$ cat src/rtl/if_stage_pkg.sv
// Shared constants, state type and address helpers for the instruction-fetch stage.
// Imported by if_stage and if_hold_buf.
package if_stage_pkg;

    localparam logic ENABLE_  = 1'b0;
    localparam logic DISABLE_ = 1'b1;
    localparam logic READ     = 1'b1;
    localparam logic WRITE    = 1'b0;

    localparam logic [31:0] NOP_INSN      = 32'h0000_0013;
    localparam int          WORD_ADDR_LSB = 2;

    // FETCH: IF/ID shows live SPM data; HOLD: IF/ID shows the captured word.
    typedef enum logic {
        FETCH = 1'b0,
        HOLD  = 1'b1
    } if_state_e;

    function automatic logic [31:0] align_pc(input logic [31:0] addr);
        return addr & ~32'h0000_0003;
    endfunction

    function automatic logic [31:0] word_addr(input logic [31:0] byte_addr);
        return byte_addr >> WORD_ADDR_LSB;
    endfunction

endpackage

$ cat src/rtl/if_hold_buf.sv
// One-entry hold buffer: keeps the instruction stable while ID stalls, because the
// SPM read data register keeps updating every clock.
module if_hold_buf
    import if_stage_pkg::*;
(
    input  logic        clk,
    input  logic        reset,
    input  logic        capture,
    input  logic        clear,
    input  logic [31:0] rd_data,
    output logic [31:0] insn,
    output logic        hold_vld,
    output if_state_e   state
);

    if_state_e   state_q;
    if_state_e   state_d;
    logic [31:0] hold_insn;

    always_ff @(posedge clk) begin
        if (reset) begin
            state_q <= FETCH;
        end else begin
            state_q <= state_d;
        end
    end

    always_comb begin
        state_d = state_q;
        case (state_q)
            FETCH:   if (capture) state_d = HOLD;
            HOLD:    if (clear)   state_d = FETCH;
            default: state_d = FETCH;
        endcase
    end

    // Only the first stalled cycle captures; later stall cycles keep that word.
    always_ff @(posedge clk) begin
        if (reset) begin
            hold_insn <= 32'h0;
        end else if (state_q == FETCH && capture) begin
            hold_insn <= rd_data;
        end
    end

    always_comb begin
        hold_vld = (state_q == HOLD);
        state    = state_q;
        insn     = hold_vld ? hold_insn : rd_data;
    end

endmodule

$ cat src/rtl/if_stage.sv
// Instruction-fetch stage: owns the PC, drives the SPM A-port read address and
// presents the PC-aligned instruction to ID through the IF/ID registers.
module if_stage
    import if_stage_pkg::*;
#(
    parameter logic [31:0] RESET_VECTOR = 32'h0000_0000
) (
    input  logic        clk,
    input  logic        reset,
    input  logic        stall,
    input  logic        flush,
    input  logic [31:0] new_pc,
    input  logic        br_taken,
    input  logic [31:0] br_addr,
    output logic [31:0] if_spm_addr,
    output logic        if_spm_as_,
    output logic        if_spm_rw,
    output logic [31:0] if_spm_wr_data,
    input  logic [31:0] if_spm_rd_data,
    output logic [31:0] if_pc,
    output logic [31:0] if_insn,
    output logic        if_en,
    output if_state_e   dbg_state
);

    logic [31:0] pc;
    logic [31:0] buf_insn;
    logic        hold_vld;
    logic        buf_capture;
    logic        buf_clear;

    // IF/ID handshake: if_en is the valid flag, !stall is ready. An instruction
    // moves to ID on an edge with if_en=1 and stall=0; while stall=1 every IF/ID
    // output is held bit-identical, and a flush drops whatever is presented.
    always_ff @(posedge clk) begin
        if (reset) begin
            pc    <= align_pc(RESET_VECTOR);
            if_pc <= 32'h0;
            if_en <= 1'b0;
        end else if (flush) begin
            pc    <= align_pc(new_pc);
            if_en <= 1'b0;
        end else if (stall) begin
            pc    <= pc;
            if_en <= if_en;
        end else if (br_taken) begin
            pc    <= align_pc(br_addr);
            if_en <= 1'b0;
        end else begin
            if_pc <= pc;
            if_en <= 1'b1;
            pc    <= pc + 32'd4;
        end
    end

    // A flush wins over a stall, so the captured word is discarded on redirect.
    assign buf_capture = stall && !flush;
    assign buf_clear   = flush || !stall;

    if_hold_buf u_hold_buf (
        .clk      (clk),
        .reset    (reset),
        .capture  (buf_capture),
        .clear    (buf_clear),
        .rd_data  (if_spm_rd_data),
        .insn     (buf_insn),
        .hold_vld (hold_vld),
        .state    (dbg_state)
    );

    always_comb begin
        if_spm_addr    = word_addr(pc);
        if_spm_as_     = (reset || stall) ? DISABLE_ : ENABLE_;
        if_spm_rw      = READ;
        if_spm_wr_data = 32'h0;
        if (!if_en) begin
            if_insn = NOP_INSN;
        end else if (hold_vld) begin
            if_insn = buf_insn;
        end else begin
            if_insn = if_spm_rd_data;
        end
    end

endmodule

$ cat config.mk
export PLATFORM = asap7
export DESIGN_NAME = if_stage
export DESIGN_NICKNAME = d
export VERILOG_FILES = /design/src/rtl/if_stage_pkg.sv /design/src/rtl/if_hold_buf.sv /design/src/rtl/if_stage.sv
export SDC_FILE = /design/constraint.sdc
export NUM_CORES = 1
export LEC_CHECK = 0
export BUFFER_PORTS_ARGS = -buffer_cell BUFx4_ASAP7_75t_R
export CORE_ASPECT_RATIO = 1.75
export CORE_MARGIN = 1
export CORE_UTILIZATION = 40
export CORNER = BC
export DETAILED_ROUTE_END_ITERATION = 6
export PLACE_DENSITY = 0.69
export SYNTH_ARGS = -nofsm -noshare
export SYNTH_HDL_FRONTEND = slang
export SYNTH_SLANG_ARGS = --single-unit
$ cat constraint.sdc
# times in ps, capacitances in fF
create_clock -name clk -period 220 [get_ports clk]
set_input_delay 11 -clock clk [delete_from_list [all_inputs] [get_ports clk]]
set_output_delay 11 -clock clk [all_outputs]
set_load 0.5 [all_outputs]
Yosys cells after proc, flatten, opt, wreduce, memory -nomap -nowiden
Cells that the tools add are included.
{"block": "word_totals", "regBits": 98, "out_inout_bits": 132}
{"block": "op_classes", "n_bitwise": 4, "n_mux": 10, "add_sub_neg": 1, "n_eq_ne": 1, "n_reduce_logical": 8}
{"cell": "$mux 32", "count": 5}
{"cell": "$add 32x3->32 const B", "count": 1}
{"cell": "$mux 1", "count": 4}
{"cell": "$not 1->1", "count": 4}
{"cell": "$reduce_and 3->1", "count": 1}
{"cell": "$logic_and 1x1->1", "count": 2}
{"cell": "$logic_not 1->1", "count": 2}
{"cell": "$logic_or 1x1->1", "count": 2}
{"cell": "$ne 2x1->1 const B", "count": 1}
{"cell": "$pmux 1 s2", "count": 1}
{"cell": "$reduce_or 2->1", "count": 1}

Depth between registers and ports, before layout
Gate-level depths: netlist (run 1).
{"block": "logic_depth", "ltp_word": 4, "ltp_mapped": 9, "mapped_depth_nobuf": 5}

Modules after synthesis
A second synthesis (run 1) with hierarchy kept.
{"block": "unflattened", "cells_unflattened": 803, "area_unflattened_um2": 92.262}
{"module": "if_stage", "cells_per_inst": 619, "instances": 1, "seq_area_each_um2": 18.954, "area_per_inst_um2": 67.972}
{"module": "if_hold_buf", "cells_per_inst": 184, "instances": 1, "seq_area_each_um2": 9.623, "area_per_inst_um2": 24.290}

Least setup slack after synthesis (run 1)
No wires, ideal clock.
{"block": "synth_path", "kind": "flip-flop to flip-flop", "startpoint": "register pc[2]", "endpoint": "register pc[13]", "arrival_time_ps": 207.4, "n_path_buf": 4, "setup_time_ps": 15.3, "required_time_ps": 204.7, "path_slack_ps": -2.7, "stages_incl_launch_ff": 10, "path_cell_list": "DFFHQNx1 > BUFx6f > OR5x1 > BUFx6f > OR2x2 > BUFx6f > BUFx12f > OA211x2 > OR5x1 > NAND2x1"}
{"block": "synth_via", "elab_chain_cells": 4}
{"item": "start, declared", "line": "if_stage.sv:26", "text": "logic [31:0] pc;"}
{"item": "start signal, assigned", "line": "if_stage.sv:37", "text": "pc <= align_pc(RESET_VECTOR);"}
{"item": "start signal, assigned", "line": "if_stage.sv:41", "text": "pc <= align_pc(new_pc);"}
{"item": "start signal, assigned", "line": "if_stage.sv:44", "text": "pc <= pc;"}
{"item": "$add 32x3->32", "line": "if_stage.sv:52", "text": "pc <= pc + 32'd4;"}
{"item": "$mux 32", "line": "if_stage.sv:46", "text": "end else if (br_taken) begin"}
{"item": "$mux 32", "line": "if_stage.sv:43", "text": "end else if (stall) begin"}
{"item": "$mux 32", "line": "if_stage.sv:40", "text": "end else if (flush) begin"}
Every way passes these cells. The select of a mux whose other input is x is not followed.
A chain may end at the register's enable or synchronous reset.

Worst setup path in the final report (run 1)
{"block": "layout_path", "startpoint": "register u_hold_buf.state_q (netlist: u_hold_buf.hold_vld)", "endpoint": "output port if_insn[26]"}
{"block": "layout_via", "elab_chain_cells": 2}
{"item": "start, declared", "line": "if_hold_buf.sv:16", "text": "if_state_e state_q;"}
{"item": "start signal, assigned", "line": "if_hold_buf.sv:24", "text": "state_q <= state_d;"}
{"item": "$mux 32", "line": "if_stage.sv:78", "text": "end else if (hold_vld) begin"}
{"item": "$mux 32", "line": "if_stage.sv:76", "text": "if (!if_en) begin"}
{"item": "end, declared", "line": "if_stage.sv:21", "text": "output logic [31:0] if_insn,"}
Every way passes these cells.

==> impl_results.rst, run 1 <==
.. list-table::
   :header-rows: 1

   * - Metric
     - Value
   * - FF-to-FF Start
     - pc[12]
   * - Number of maximum-capacitance violations
     - 0
   * - Crit path time final
     - 224 ps
   * - Overflow left after global routing
     - 0
   * - Accumulated negative setup slack
     - -20.8 ps
   * - Layout overhead on the synthesized area
     - 37.5%
   * - Area of all placed cells without fillers
     - 114 µm²
   * - Adder-cell area share of the yosys netlist
     - 0%
   * - Fmax
     - 4470 MHz
   * - Ratio of final minimum period to clock period
     - 102%
   * - Slew HR
     - 69.7%
   * - CTS HTree Levels
     - 3
   * - DRC marker count from the first detailed-route iteration
     - 154
   * - Height of the die
     - 21.0 µm
   * - Global-route wire length before repair
     - 3450 µm
   * - Final Instance Count excl. Fillers
     - 1109
   * - Critical path capture point type
     - primary output
   * - Finished Core Util
     - 55.6%
   * - Max-slew violation total from the final report
     - 0
   * - Core area
     - 205 µm²
   * - Highest net fanout along the worst path
     - 65
   * - Capturing instance or port of the critical path
     - if_insn[26]
   * - Synth Area per Inst
     - 0.120 µm²
   * - Remaining design rule violation count
     - 0
   * - Yosys warning total
     - 1
   * - Initial core utilization
     - 40.4%
   * - Total routing usage reported by global routing
     - 10.1%
   * - Compound-Gate Fraction of Synth Area
     - 29.0%
   * - End of the worst register-to-register path
     - pc[29]
   * - Violations in the final reports
     - setup timing
   * - Ports
     - 233
   * - Final worst setup slack
     - -3.67 ps
   * - Site Rows
     - 70
   * - Share of final-layout standard cells stronger than drive strength 1
     - 56.2%
   * - Area post-placement
     - 102 µm²
   * - Final Hold Violating Endpoints
     - 0
   * - TritonCTS clock tree
     - built
   * - Total buffers and inverters traversed by the critical path
     - 3
   * - Synth cell types
     - 32
   * - Most common flop cell mapped by yosys
     - DFFHQNx1_ASAP7_75t_R
   * - Number of buffers added by the clock tree synthesis step
     - 9
   * - Net count reported at finish
     - 1065
   * - Critical path depth
     - 5
   * - Clk Tree Root Cell
     - BUFx4_ASAP7_75t_R
   * - Portion of the post-synthesis area used by sequential elements
     - 34.5%
   * - Vias
     - 7273
   * - Die area
     - 271 µm²
   * - Power density over the cells
     - 14600 mW/mm²
   * - Post-synthesis share of cell area spent on and, or, nand and nor gates
     - 20.3%
   * - Maximum number of pins on one net before global-route repair
     - 66
   * - Worst-case vdd ir drop
     - 6.06 mV
   * - Worst skew pair latency
     - 51 ps
   * - Setup-violating endpoint count in the final report
     - 7
   * - Cells traversed along the worst timing path
     - INVx2, BUFx12f, NAND2x1, OA211x2, BUFx4
   * - Kind of cell adding the most delay to the critical path
     - buffers and inverters
   * - Crit path launch
     - u_hold_buf.hold_vld
   * - Routability congestion estimate from global placement
     - 0.581
   * - Worst endpoint required time
     - 209 ps
   * - Arr. time, crit path
     - 213 ps
   * - Status
     - finished with violations
   * - Length of the first detailed-routing pass in iterations
     - 4
   * - Synthesized area
     - 82.9 µm²
   * - Number of global-route vias before repair
     - 6981
   * - Clock net sink count
     - 98
   * - Main combinational cell family by area after synthesis
     - compound AO/OA/AOI/OAI gates
   * - Register clock-pin slew on the reported worst setup and hold paths
     - 23 ps
   * - Count of port buffers added during placement
     - 193
   * - Number of instances in the synthesized netlist
     - 689
   * - Maximum buffer depth of the clock tree
     - 2
   * - Longest individual stage delay on the worst path
     - 41 ps
   * - Actual transition at the worst max-transition pin
     - 97.0 ps
   * - DRT antenna net count
     - 0
   * - Count of inserted antenna diode cells
     - 0
   * - Async S/R FF share, synth
     - 0%
   * - Worst setup path category
     - reg2out
   * - Post-placement cell count
     - 970
   * - XOR/XNOR share of the synthesized area
     - 1.56%
   * - Total Power
     - 0.00167 W
   * - Average vias per placed instance
     - 6.56
   * - Register-to-Register Path Depth
     - 6
   * - Critical path startpoint category
     - flop
   * - Register bit count reported by yosys
     - 98
   * - P_leak
     - 74.6 nW
   * - Detailed-placement wirelength estimate
     - 1670 µm
   * - Setup slack, reg-to-reg
     - 5 ps
   * - Worst-case clock skew
     - 4.09 ps
   * - WL final
     - 2300 µm
   * - Die W
     - 12.9 µm
   * - Routed len/inst
     - 2.07 µm
   * - Type of the worst min-delay path
     - in2reg
   * - Max stage delay cell, worst path
     - DFFHQNx1_ASAP7_75t_R
==> placed cells by master, fill, tap and decap left out, drive strengths merged <==
master	instances
OR2	18
OA211	111
OAI21	6
OA222	2
AO31	1
OA21	16
TIELO	34
OR5	8
NAND2	104
AO21	30
AND3	11
OR4	13
XNOR2	8
AND2	9
OR3	17
AO221	22
INV	72
OA221	1
NOR2	6
AOI21	6
AO22	1
DFFHQN	98
BUF	363
TIEHI	1
AO32	8
AO222	2
AND4	1
==> repair_timing <==
action / 4_1_cts / 5_1_grt
setup buffers: 0 / 2
resized for setup: 0 / 12
hold buffers: 119 / 2
hold endpoints to repair: 65 / 2
endpoints found under the setup margin: 0 / 31
==> state kept, by name, indices dropped and copies added, names as in the netlist <==
| register | flops |
|---|---|
| if_pc | 32 |
| pc | 32 |
| u_hold_buf.hold_insn | 32 |
| if_en | 1 |
| u_hold_buf.hold_vld | 1 |
==> power by group <==
group | internal (W) | switching, W | leakage [nW]
Sequential | 0.000721 | 0.0000342 | 15.9
Clock | 0.000222 | 0.000249 | 1.79
Combinational | 0.000271 | 0.000172 | 56.8
==> how the worst min path moves through the flow <==
stage | start | endpoint | slack, ps | cells past startpoint
finish | new_pc[10] | pc[10] | 3 | 4
floorplan | new_pc[11] | pc[11] | 16 | 1
detailed placement | reset | pc[3] | 30 | 2
global route | br_addr[4] | pc[4] | 0.5 | 4
global placement | reset | pc[3] | 30 | 2
CTS | br_addr[7] | pc[7] | 0.1 | 4
==> layer usage <==
metal | track usage, % | wire (µm)
M2 | 18.3 | 732
M3 | 22.6 | 1210
M4 | 2.98 | 193
M5 | 4.89 | 158
M6 | 0 | 0
M7 | 0 | 0
==> final cells by class <==
cell class                      instances  area (µm²)
Sequential cell                        98        28.6
Clock buffer                           13        1.82
Clock inverter                          3       0.306
Tap cell                              140        4.08
Fill cell                            1082        91.1
Timing Repair Buffer                  350        32.1
Multi-Input combinational cell        401        42.6
Inverter                               69        3.03
Tie cell                               35        1.53
==> worst min-delay path, cell delays in order <==
cell and delay (ps):
BUFx4_ASAP7_75t_R 15, OA21x2_ASAP7_75t_R 16, AO21x1_ASAP7_75t_R 12, AND2x2_ASAP7_75t_R 13
==> synth_stat cells (all sizes together), types with 9 or more instances <==
library cell | instances | area (µm²)
DFFHQN | 98 | 28.6
OR2 | 18 | 1.60
AND2 | 9 | 0.787
AO21 | 30 | 2.62
AND3 | 11 | 0.962
AO221 | 22 | 3.22
OA21 | 16 | 1.63
NAND2 | 104 | 9.10
INV | 69 | 3.02
OR4 | 13 | 1.33
BUF | 119 | 9.08
OR3 | 17 | 1.49
OA211 | 111 | 12.9
==> logic make-up (layout without fill, tap and decap cells) <==
kind of cell	after synthesis	count (layout)
AO/OA/AOI/OAI	206	206
buffers and inverters	188	435
AND/OR/NAND/NOR	187	187
flip-flops	98	98
XOR/XNOR	8	8
other	2	35
==> per-stage QoR <==
step	worst slack, ps	hold WS (ps)
CTS	5.69	0.106
detailed placement	11.1	30.5
global route	-9.08	0.532
floorplan	-2.72	16.1
global placement	12.1	30.5
finish	-3.67	3.33
No activity file was read; power rests on OpenSTA's default activity.
==> run 2, diff against run 1 <==
Settings changed: BUFFER_PORTS_ARGS -buffer_cell BUFx4_ASAP7_75t_R to unset, DONT_BUFFER_PORTS set to 1, PLACE_DENSITY 0.69 to unset.
==> impl_results.rst, run 2 (same netlist as run 1, synthesis figures left out) <==
.. list-table::
   :header-rows: 1

   * - Metric
     - Value
   * - DRC marker count from the first detailed-route iteration
     - 172
   * - Worst endpoint required time
     - 271 ps
   * - Hold path endpoint
     - u_hold_buf.hold_insn[11]
   * - Detailed-placement wirelength estimate
     - 1650 µm
   * - Total Power
     - 0.00154 W
   * - Accumulated negative setup slack
     - 0 ps
   * - Maximum number of pins on one net before global-route repair
     - 66
   * - Number of buffers inserted to repair setup after CTS
     - 0
   * - Core area
     - 205 µm²
   * - Final worst setup slack
     - 3.34 ps
   * - Number of global-route vias before repair
     - 6559
   * - Worst skew pair latency
     - 50 ps
   * - Setup slack, reg-to-reg
     - 3 ps
   * - Final Instance Count excl. Fillers
     - 1008
   * - DRT antenna net count
     - 0
   * - Global-route wire length before repair
     - 3410 µm
   * - P_leak
     - 61.5 nW
   * - Register-to-Register Path Depth
     - 6
   * - Type of the worst min-delay path
     - in2reg
   * - Worst-case setup slack after placement
     - 9.86 ps
   * - Number of maximum-capacitance violations
     - 0
   * - Commonest non-fill, non-tap cell in the layout
     - BUFx2_ASAP7_75t_R
   * - Clk Tree Root Cell
     - BUFx4_ASAP7_75t_R
   * - WL M2
     - 705 µm
   * - Worst-case vdd ir drop
     - 7.25 mV
   * - Vias
     - 7166
   * - Actual transition at the worst max-transition pin
     - 93.3 ps
   * - Commonest cells after routing, fill and taps aside
     - 219 x BUFx2_ASAP7_75t_R, 111 x OA211x2_ASAP7_75t_R, 104 x NAND2x1_ASAP7_75t_R, 98 x DFFHQNx1_ASAP7_75t_R, 68 x INVx1_ASAP7_75t_R
   * - Critical path startpoint category
     - flop
   * - Worst setup path category
     - reg2reg
   * - Clock net sink count
     - 98
   * - Net count reported at finish
     - 965
   * - Die W
     - 12.9 µm
   * - Registers with the highest flip-flop counts
     - if_pc x32, pc x32, u_hold_buf.hold_insn x32
   * - CTS HTree Levels
     - 3
   * - Worst-case clock skew
     - 3.10 ps
   * - Remaining design rule violation count
     - 0
   * - Maximum buffer depth of the clock tree
     - 2
   * - Arr. time, crit path
     - 268 ps
   * - Count of inserted antenna diode cells
     - 0
   * - Sum of M3 wire segment lengths after detailed routing
     - 1240 µm
   * - M3 Usage GRT
     - 21.7%
   * - Share of final-layout standard cells stronger than drive strength 1
     - 50.1%
   * - Routed len/inst
     - 2.37 µm
   * - Die area
     - 271 µm²
   * - Post-placement cell count
     - 774
   * - FF-to-FF Start
     - pc[5]
   * - Status
     - finished clean
   * - Power density over the cells
     - 15400 mW/mm²
   * - Height of the die
     - 21.0 µm
   * - Fmax
     - 4620 MHz
   * - Critical path capture point type
     - flop
   * - Area of all placed cells without fillers
     - 100 µm²
   * - WL final
     - 2390 µm
   * - Peak-usage layer in the global routing report
     - M3
   * - M4 Routed Length
     - 277 µm
   * - Hold_sp
     - if_spm_rd_data[11]
   * - Initial core utilization
     - 40.4%
   * - Number of buffers added by the clock tree synthesis step
     - 9
   * - M4 Resource Use GR
     - 4.32%
   * - Total routing usage reported by global routing
     - 10.1%
   * - M2 routing resource usage after global routing
     - 17.9%
   * - Average vias per placed instance
     - 7.11
   * - Ratio of final minimum period to clock period
     - 98.5%
   * - Count of port buffers added during placement
     - 0
   * - End of the worst register-to-register path
     - pc[28]
   * - Register clock-pin slew on the reported worst setup and hold paths
     - 22 ps
   * - Setup repair after global routing missed its margin
     - false
   * - Area post-placement
     - 82.4 µm²
   * - Site Rows
     - 70
   * - Ports
     - 233
   * - Setup-violating endpoint count in the final report
     - 0
   * - Length of the first detailed-routing pass in iterations
     - 4
   * - Slew HR
     - 70.8%
   * - Highest net fanout along the worst path
     - 18
   * - Final Hold Violating Endpoints
     - 0
   * - Max-slew violation total from the final report
     - 0
   * - Layout overhead on the synthesized area
     - 20.8%
   * - Routability congestion estimate from global placement
     - 0.571
   * - Hold path cells
     - 4
   * - TritonCTS clock tree
     - built
   * - Layout filler cell count
     - 1057
   * - Crit path time final
     - 217 ps
   * - Overflow left after global routing
     - 0
[run 2: area by class of cell]
class | count | area, µm² | share of cell area (%)
clock buffer | 13 | 1.62 | 1.62
clock inverter | 2 | 0.204 | 0.204
inverter | 69 | 3.03 | 3.03
multi-input combinational | 401 | 42.2 | 42.1
sequential | 98 | 28.6 | 28.5
tap | 140 | 4.08 | 4.08
tie | 35 | 1.53 | 1.53
timing repair buffer | 250 | 18.9 | 18.9
[run 2: per-stage QoR]
stage | hold WS, ps | util (%)
CTS | -16.7 | 46.8
global placement | 8.48 | 40.1
finish | 3.62 | 48.8
global route | 0.197 | 48.8
detailed placement | 8.49 | 40.1
floorplan | 16.1 | -
[run 2: worst max-delay path: stages (launching register included)]
cell and delay (ps):
DFFHQNx1_ASAP7_75t_R 44, OR5x1_ASAP7_75t_R 38, OR2x4_ASAP7_75t_R 35, OR5x1_ASAP7_75t_R 40
OA211x2_ASAP7_75t_R 28, AO21x1_ASAP7_75t_R 15, BUFx2_ASAP7_75t_R 13
[run 2: routing by layer]
metal  vias up  share of wire, %
M1        2665                 -
M3         580                52
M2        3777                30
M4         144                12
M5           0               6.9
M6           0                 0
M7           -                 0
[run 2: worst max-delay path by stage]
stage | from | end | slack (ps) | cells past startpoint
detailed placement | pc[5] | pc[18] | 10 | 5
floorplan | pc[2] | pc[13] | -3 | 9
global placement | pc[5] | pc[18] | 13 | 5
global route | pc[4] | pc[12] | 1 | 7
CTS | pc[5] | pc[28] | 3 | 6
finish | pc[5] | pc[28] | 3 | 6
[run 2: power breakdown]
part	total [W]	internal, W	switching [W]	leakage, nW
clock	0.000425	0.000189	0.000236	1.48
sequential	0.000755	0.000721	0.0000342	15.9
combinational	0.000360	0.000200	0.000160	44.1
total	0.00154	0.00111	0.000430	61.5
[run 2: timing repair]
action | 4_1_cts | 5_1_grt
resized for setup | 0 | 1
endpoints found under the setup margin | 0 | 1
hold endpoints to repair | 66 | 48
hold buffers | 162 | 57
==> run 3, diff against run 2 <==
Settings changed: REMOVE_ABC_BUFFERS set to 1.
==> impl_results.rst, run 3 (same netlist as run 1, synthesis figures left out) <==
.. list-table::
   :header-rows: 1

   * - Metric
     - Value
   * - Status
     - finished clean
   * - Commonest non-fill, non-tap cell in the layout
     - BUFx2_ASAP7_75t_R
   * - Die W
     - 12.9 µm
   * - Ports
     - 233
   * - Count of port buffers added during placement
     - 0
   * - Worst-case vdd ir drop
     - 12.9 mV
   * - Critical path depth
     - 6
   * - Final worst setup slack
     - 3.10 ps
   * - Fmax
     - 4610 MHz
   * - Register clock-pin slew on the reported worst setup and hold paths
     - 22 ps
   * - Accumulated negative setup slack
     - 0 ps
   * - Crit path time final
     - 217 ps
   * - Worst setup path category
     - reg2reg
   * - Overflow left after global routing
     - 0
   * - Arr. time, crit path
     - 267 ps
   * - Net count reported at finish
     - 973
   * - Total buffers and inverters traversed by the critical path
     - 1
   * - Core area
     - 205 µm²
   * - Type of the worst min-delay path
     - in2reg
   * - Dominant cell type by count on the critical path
     - OR4x1_ASAP7_75t_R
   * - Site Rows
     - 70
   * - Highest net fanout along the worst path
     - 6
   * - Worst endpoint required time
     - 270 ps
   * - Ratio of final minimum period to clock period
     - 98.6%
   * - P_leak
     - 62.2 nW
   * - Layout overhead on the synthesized area
     - 21.7%
   * - Worst-case setup slack after placement
     - 9.59 ps
   * - Number of buffers added by the clock tree synthesis step
     - 9
   * - Total routing usage reported by global routing
     - 10.1%
   * - Maximum number of pins on one net before global-route repair
     - 66
   * - WL final
     - 2370 µm
   * - Initial core utilization
     - 40.4%
   * - Max-slew violation total from the final report
     - 0
   * - FF-to-FF Start
     - pc[9]
   * - Average vias per placed instance
     - 6.94
   * - DRT antenna net count
     - 0
   * - Count of inserted antenna diode cells
     - 0
   * - Cells traversed along the worst timing path
     - OR4x1, OR4x1, OR5x1, AND3x1, AO32x1, BUFx2
   * - Routability congestion estimate from global placement
     - 0.553
   * - Total Power
     - 0.00156 W
   * - Global-route wire length before repair
     - 3450 µm
   * - Longest individual stage delay on the worst path
     - 47 ps
   * - Registers with the highest flip-flop counts
     - if_pc x32, pc x32, u_hold_buf.hold_insn x32
   * - Power density over the cells
     - 15500 mW/mm²
   * - Remaining design rule violation count
     - 0
   * - Slew HR
     - 67.2%
   * - Post-CTS resize count
     - 0
   * - Setup repair after global routing missed its margin
     - false
   * - Setup-violating endpoint count in the final report
     - 0
   * - Crit path launch
     - pc[9]
   * - Critical path startpoint category
     - flop
   * - TritonCTS clock tree
     - built
   * - Maximum buffer depth of the clock tree
     - 2
   * - Clock net sink count
     - 98
   * - Length of the first detailed-routing pass in iterations
     - 4
   * - Capturing instance or port of the critical path
     - pc[25]
   * - DRC marker count from the first detailed-route iteration
     - 127
   * - Kind of cell adding the most delay to the critical path
     - simple AND/OR/NAND/NOR gates
   * - Clk Tree Root Cell
     - BUFx4_ASAP7_75t_R
   * - Routed len/inst
     - 2.33 µm
   * - Worst-case clock skew
     - 4.17 ps
   * - Share of final-layout standard cells stronger than drive strength 1
     - 50.7%
   * - Commonest cells after routing, fill and taps aside
     - 226 x BUFx2_ASAP7_75t_R, 111 x OA211x2_ASAP7_75t_R, 104 x NAND2x1_ASAP7_75t_R, 98 x DFFHQNx1_ASAP7_75t_R, 68 x INVx1_ASAP7_75t_R
   * - Die area
     - 271 µm²
   * - Final Hold Violating Endpoints
     - 0
   * - Actual transition at the worst max-transition pin
     - 105 ps
   * - Layout filler cell count
     - 1051
   * - CTS HTree Levels
     - 3
   * - Register-to-Register Path Depth
     - 6
   * - Max stage delay cell, worst path
     - DFFHQNx1_ASAP7_75t_R
   * - End of the worst register-to-register path
     - pc[25]
   * - Number of maximum-capacitance violations
     - 0
   * - Critical path capture point type
     - flop
   * - Vias
     - 7054
   * - Height of the die
     - 21.0 µm
   * - Setup slack, reg-to-reg
     - 3 ps
   * - Number of global-route vias before repair
     - 6670
   * - Worst skew pair latency
     - 52 ps
   * - Detailed-placement wirelength estimate
     - 1580 µm
[run 3: cell types whose count changed in the layout (fill, tap and decap cells not counted)]
cell and change:
BUFx2_ASAP7_75t_R +7, INVx3_ASAP7_75t_R +1, OR2x4_ASAP7_75t_R -1, OR3x2_ASAP7_75t_R +1, BUFx12_ASAP7_75t_R -2, BUFx24_ASAP7_75t_R +1
OR2x2_ASAP7_75t_R +1, INVx5_ASAP7_75t_R -1, BUFx4f_ASAP7_75t_R +1, BUFx3_ASAP7_75t_R +2, OR3x1_ASAP7_75t_R -1
[run 3: worst min path at each step]
| stage | start | to | slack, ps | depth (start not counted) |
|---|---|---|---|---|
| after detailed placement | reset | pc[3] | 10 | 1 |
| final | br_addr[12] | pc[12] | 3 | 4 |
| after floorplan | stall | if_en | 7 | 1 |
| after global placement | reset | pc[3] | 10 | 1 |
| after CTS | new_pc[11] | pc[11] | -17 | 3 |
| after global routing | if_spm_rd_data[24] | u_hold_buf.hold_insn[24] | 0.1 | 4 |
[run 3: report_power, final]
part	internal [W]	leakage (nW)	switching [W]
Combinational	0.000204	44.7	0.000159
Clock	0.000203	1.58	0.000241
Sequential	0.000721	15.9	0.0000338
Total	0.00113	62.2	0.000434
[run 3: through the flow]
step,hold WS (ps),util (%),instance area (µm²),std cells
after floorplan,6.93,-,75.3,603
after global placement,10.5,40.2,82.4,774
after detailed placement,9.98,40.2,82.4,774
after CTS,-17.4,46.8,95.9,949
after global routing,0.104,49.2,101,1017
final,2.86,49.2,101,1017
[run 3: repair_timing]
action,CTS,global route
setup buffers,0,2
setup endpoints to repair,0,1
hold buffers,159,66
hold endpoints to repair,70,49
[run 3: cell type report]
type	count	area (µm²)	share of cell area, %
multi-input combinational	401	42.2	41.8
sequential	98	28.6	28.3
timing repair buffer	258	19.5	19.3
tap	140	4.08	4.05
inverter	69	3.03	3.01
clock buffer	14	1.78	1.76
tie	35	1.53	1.52
clock inverter	2	0.175	0.173
[run 3: per-layer routing]
metal / part of all wire, % / routed length, µm / vias to the layer above / GRT usage [%]
M1: - / - / 2684 / -
M2: 31 / 728 / 3715 / 18.0
M3: 51 / 1210 / 516 / 22.1
M4: 12 / 282 / 139 / 4.60
M5: 6.2 / 146 / 0 / 4.16
M6: 0 / 0 / 0 / 0
M7: 0 / 0 / - / 0
[run 3: worst min-delay path, stage by stage]
cell and delay, ps:
BUFx2_ASAP7_75t_R 11, AO22x1_ASAP7_75t_R 17, AO31x2_ASAP7_75t_R 15, BUFx2_ASAP7_75t_R 12
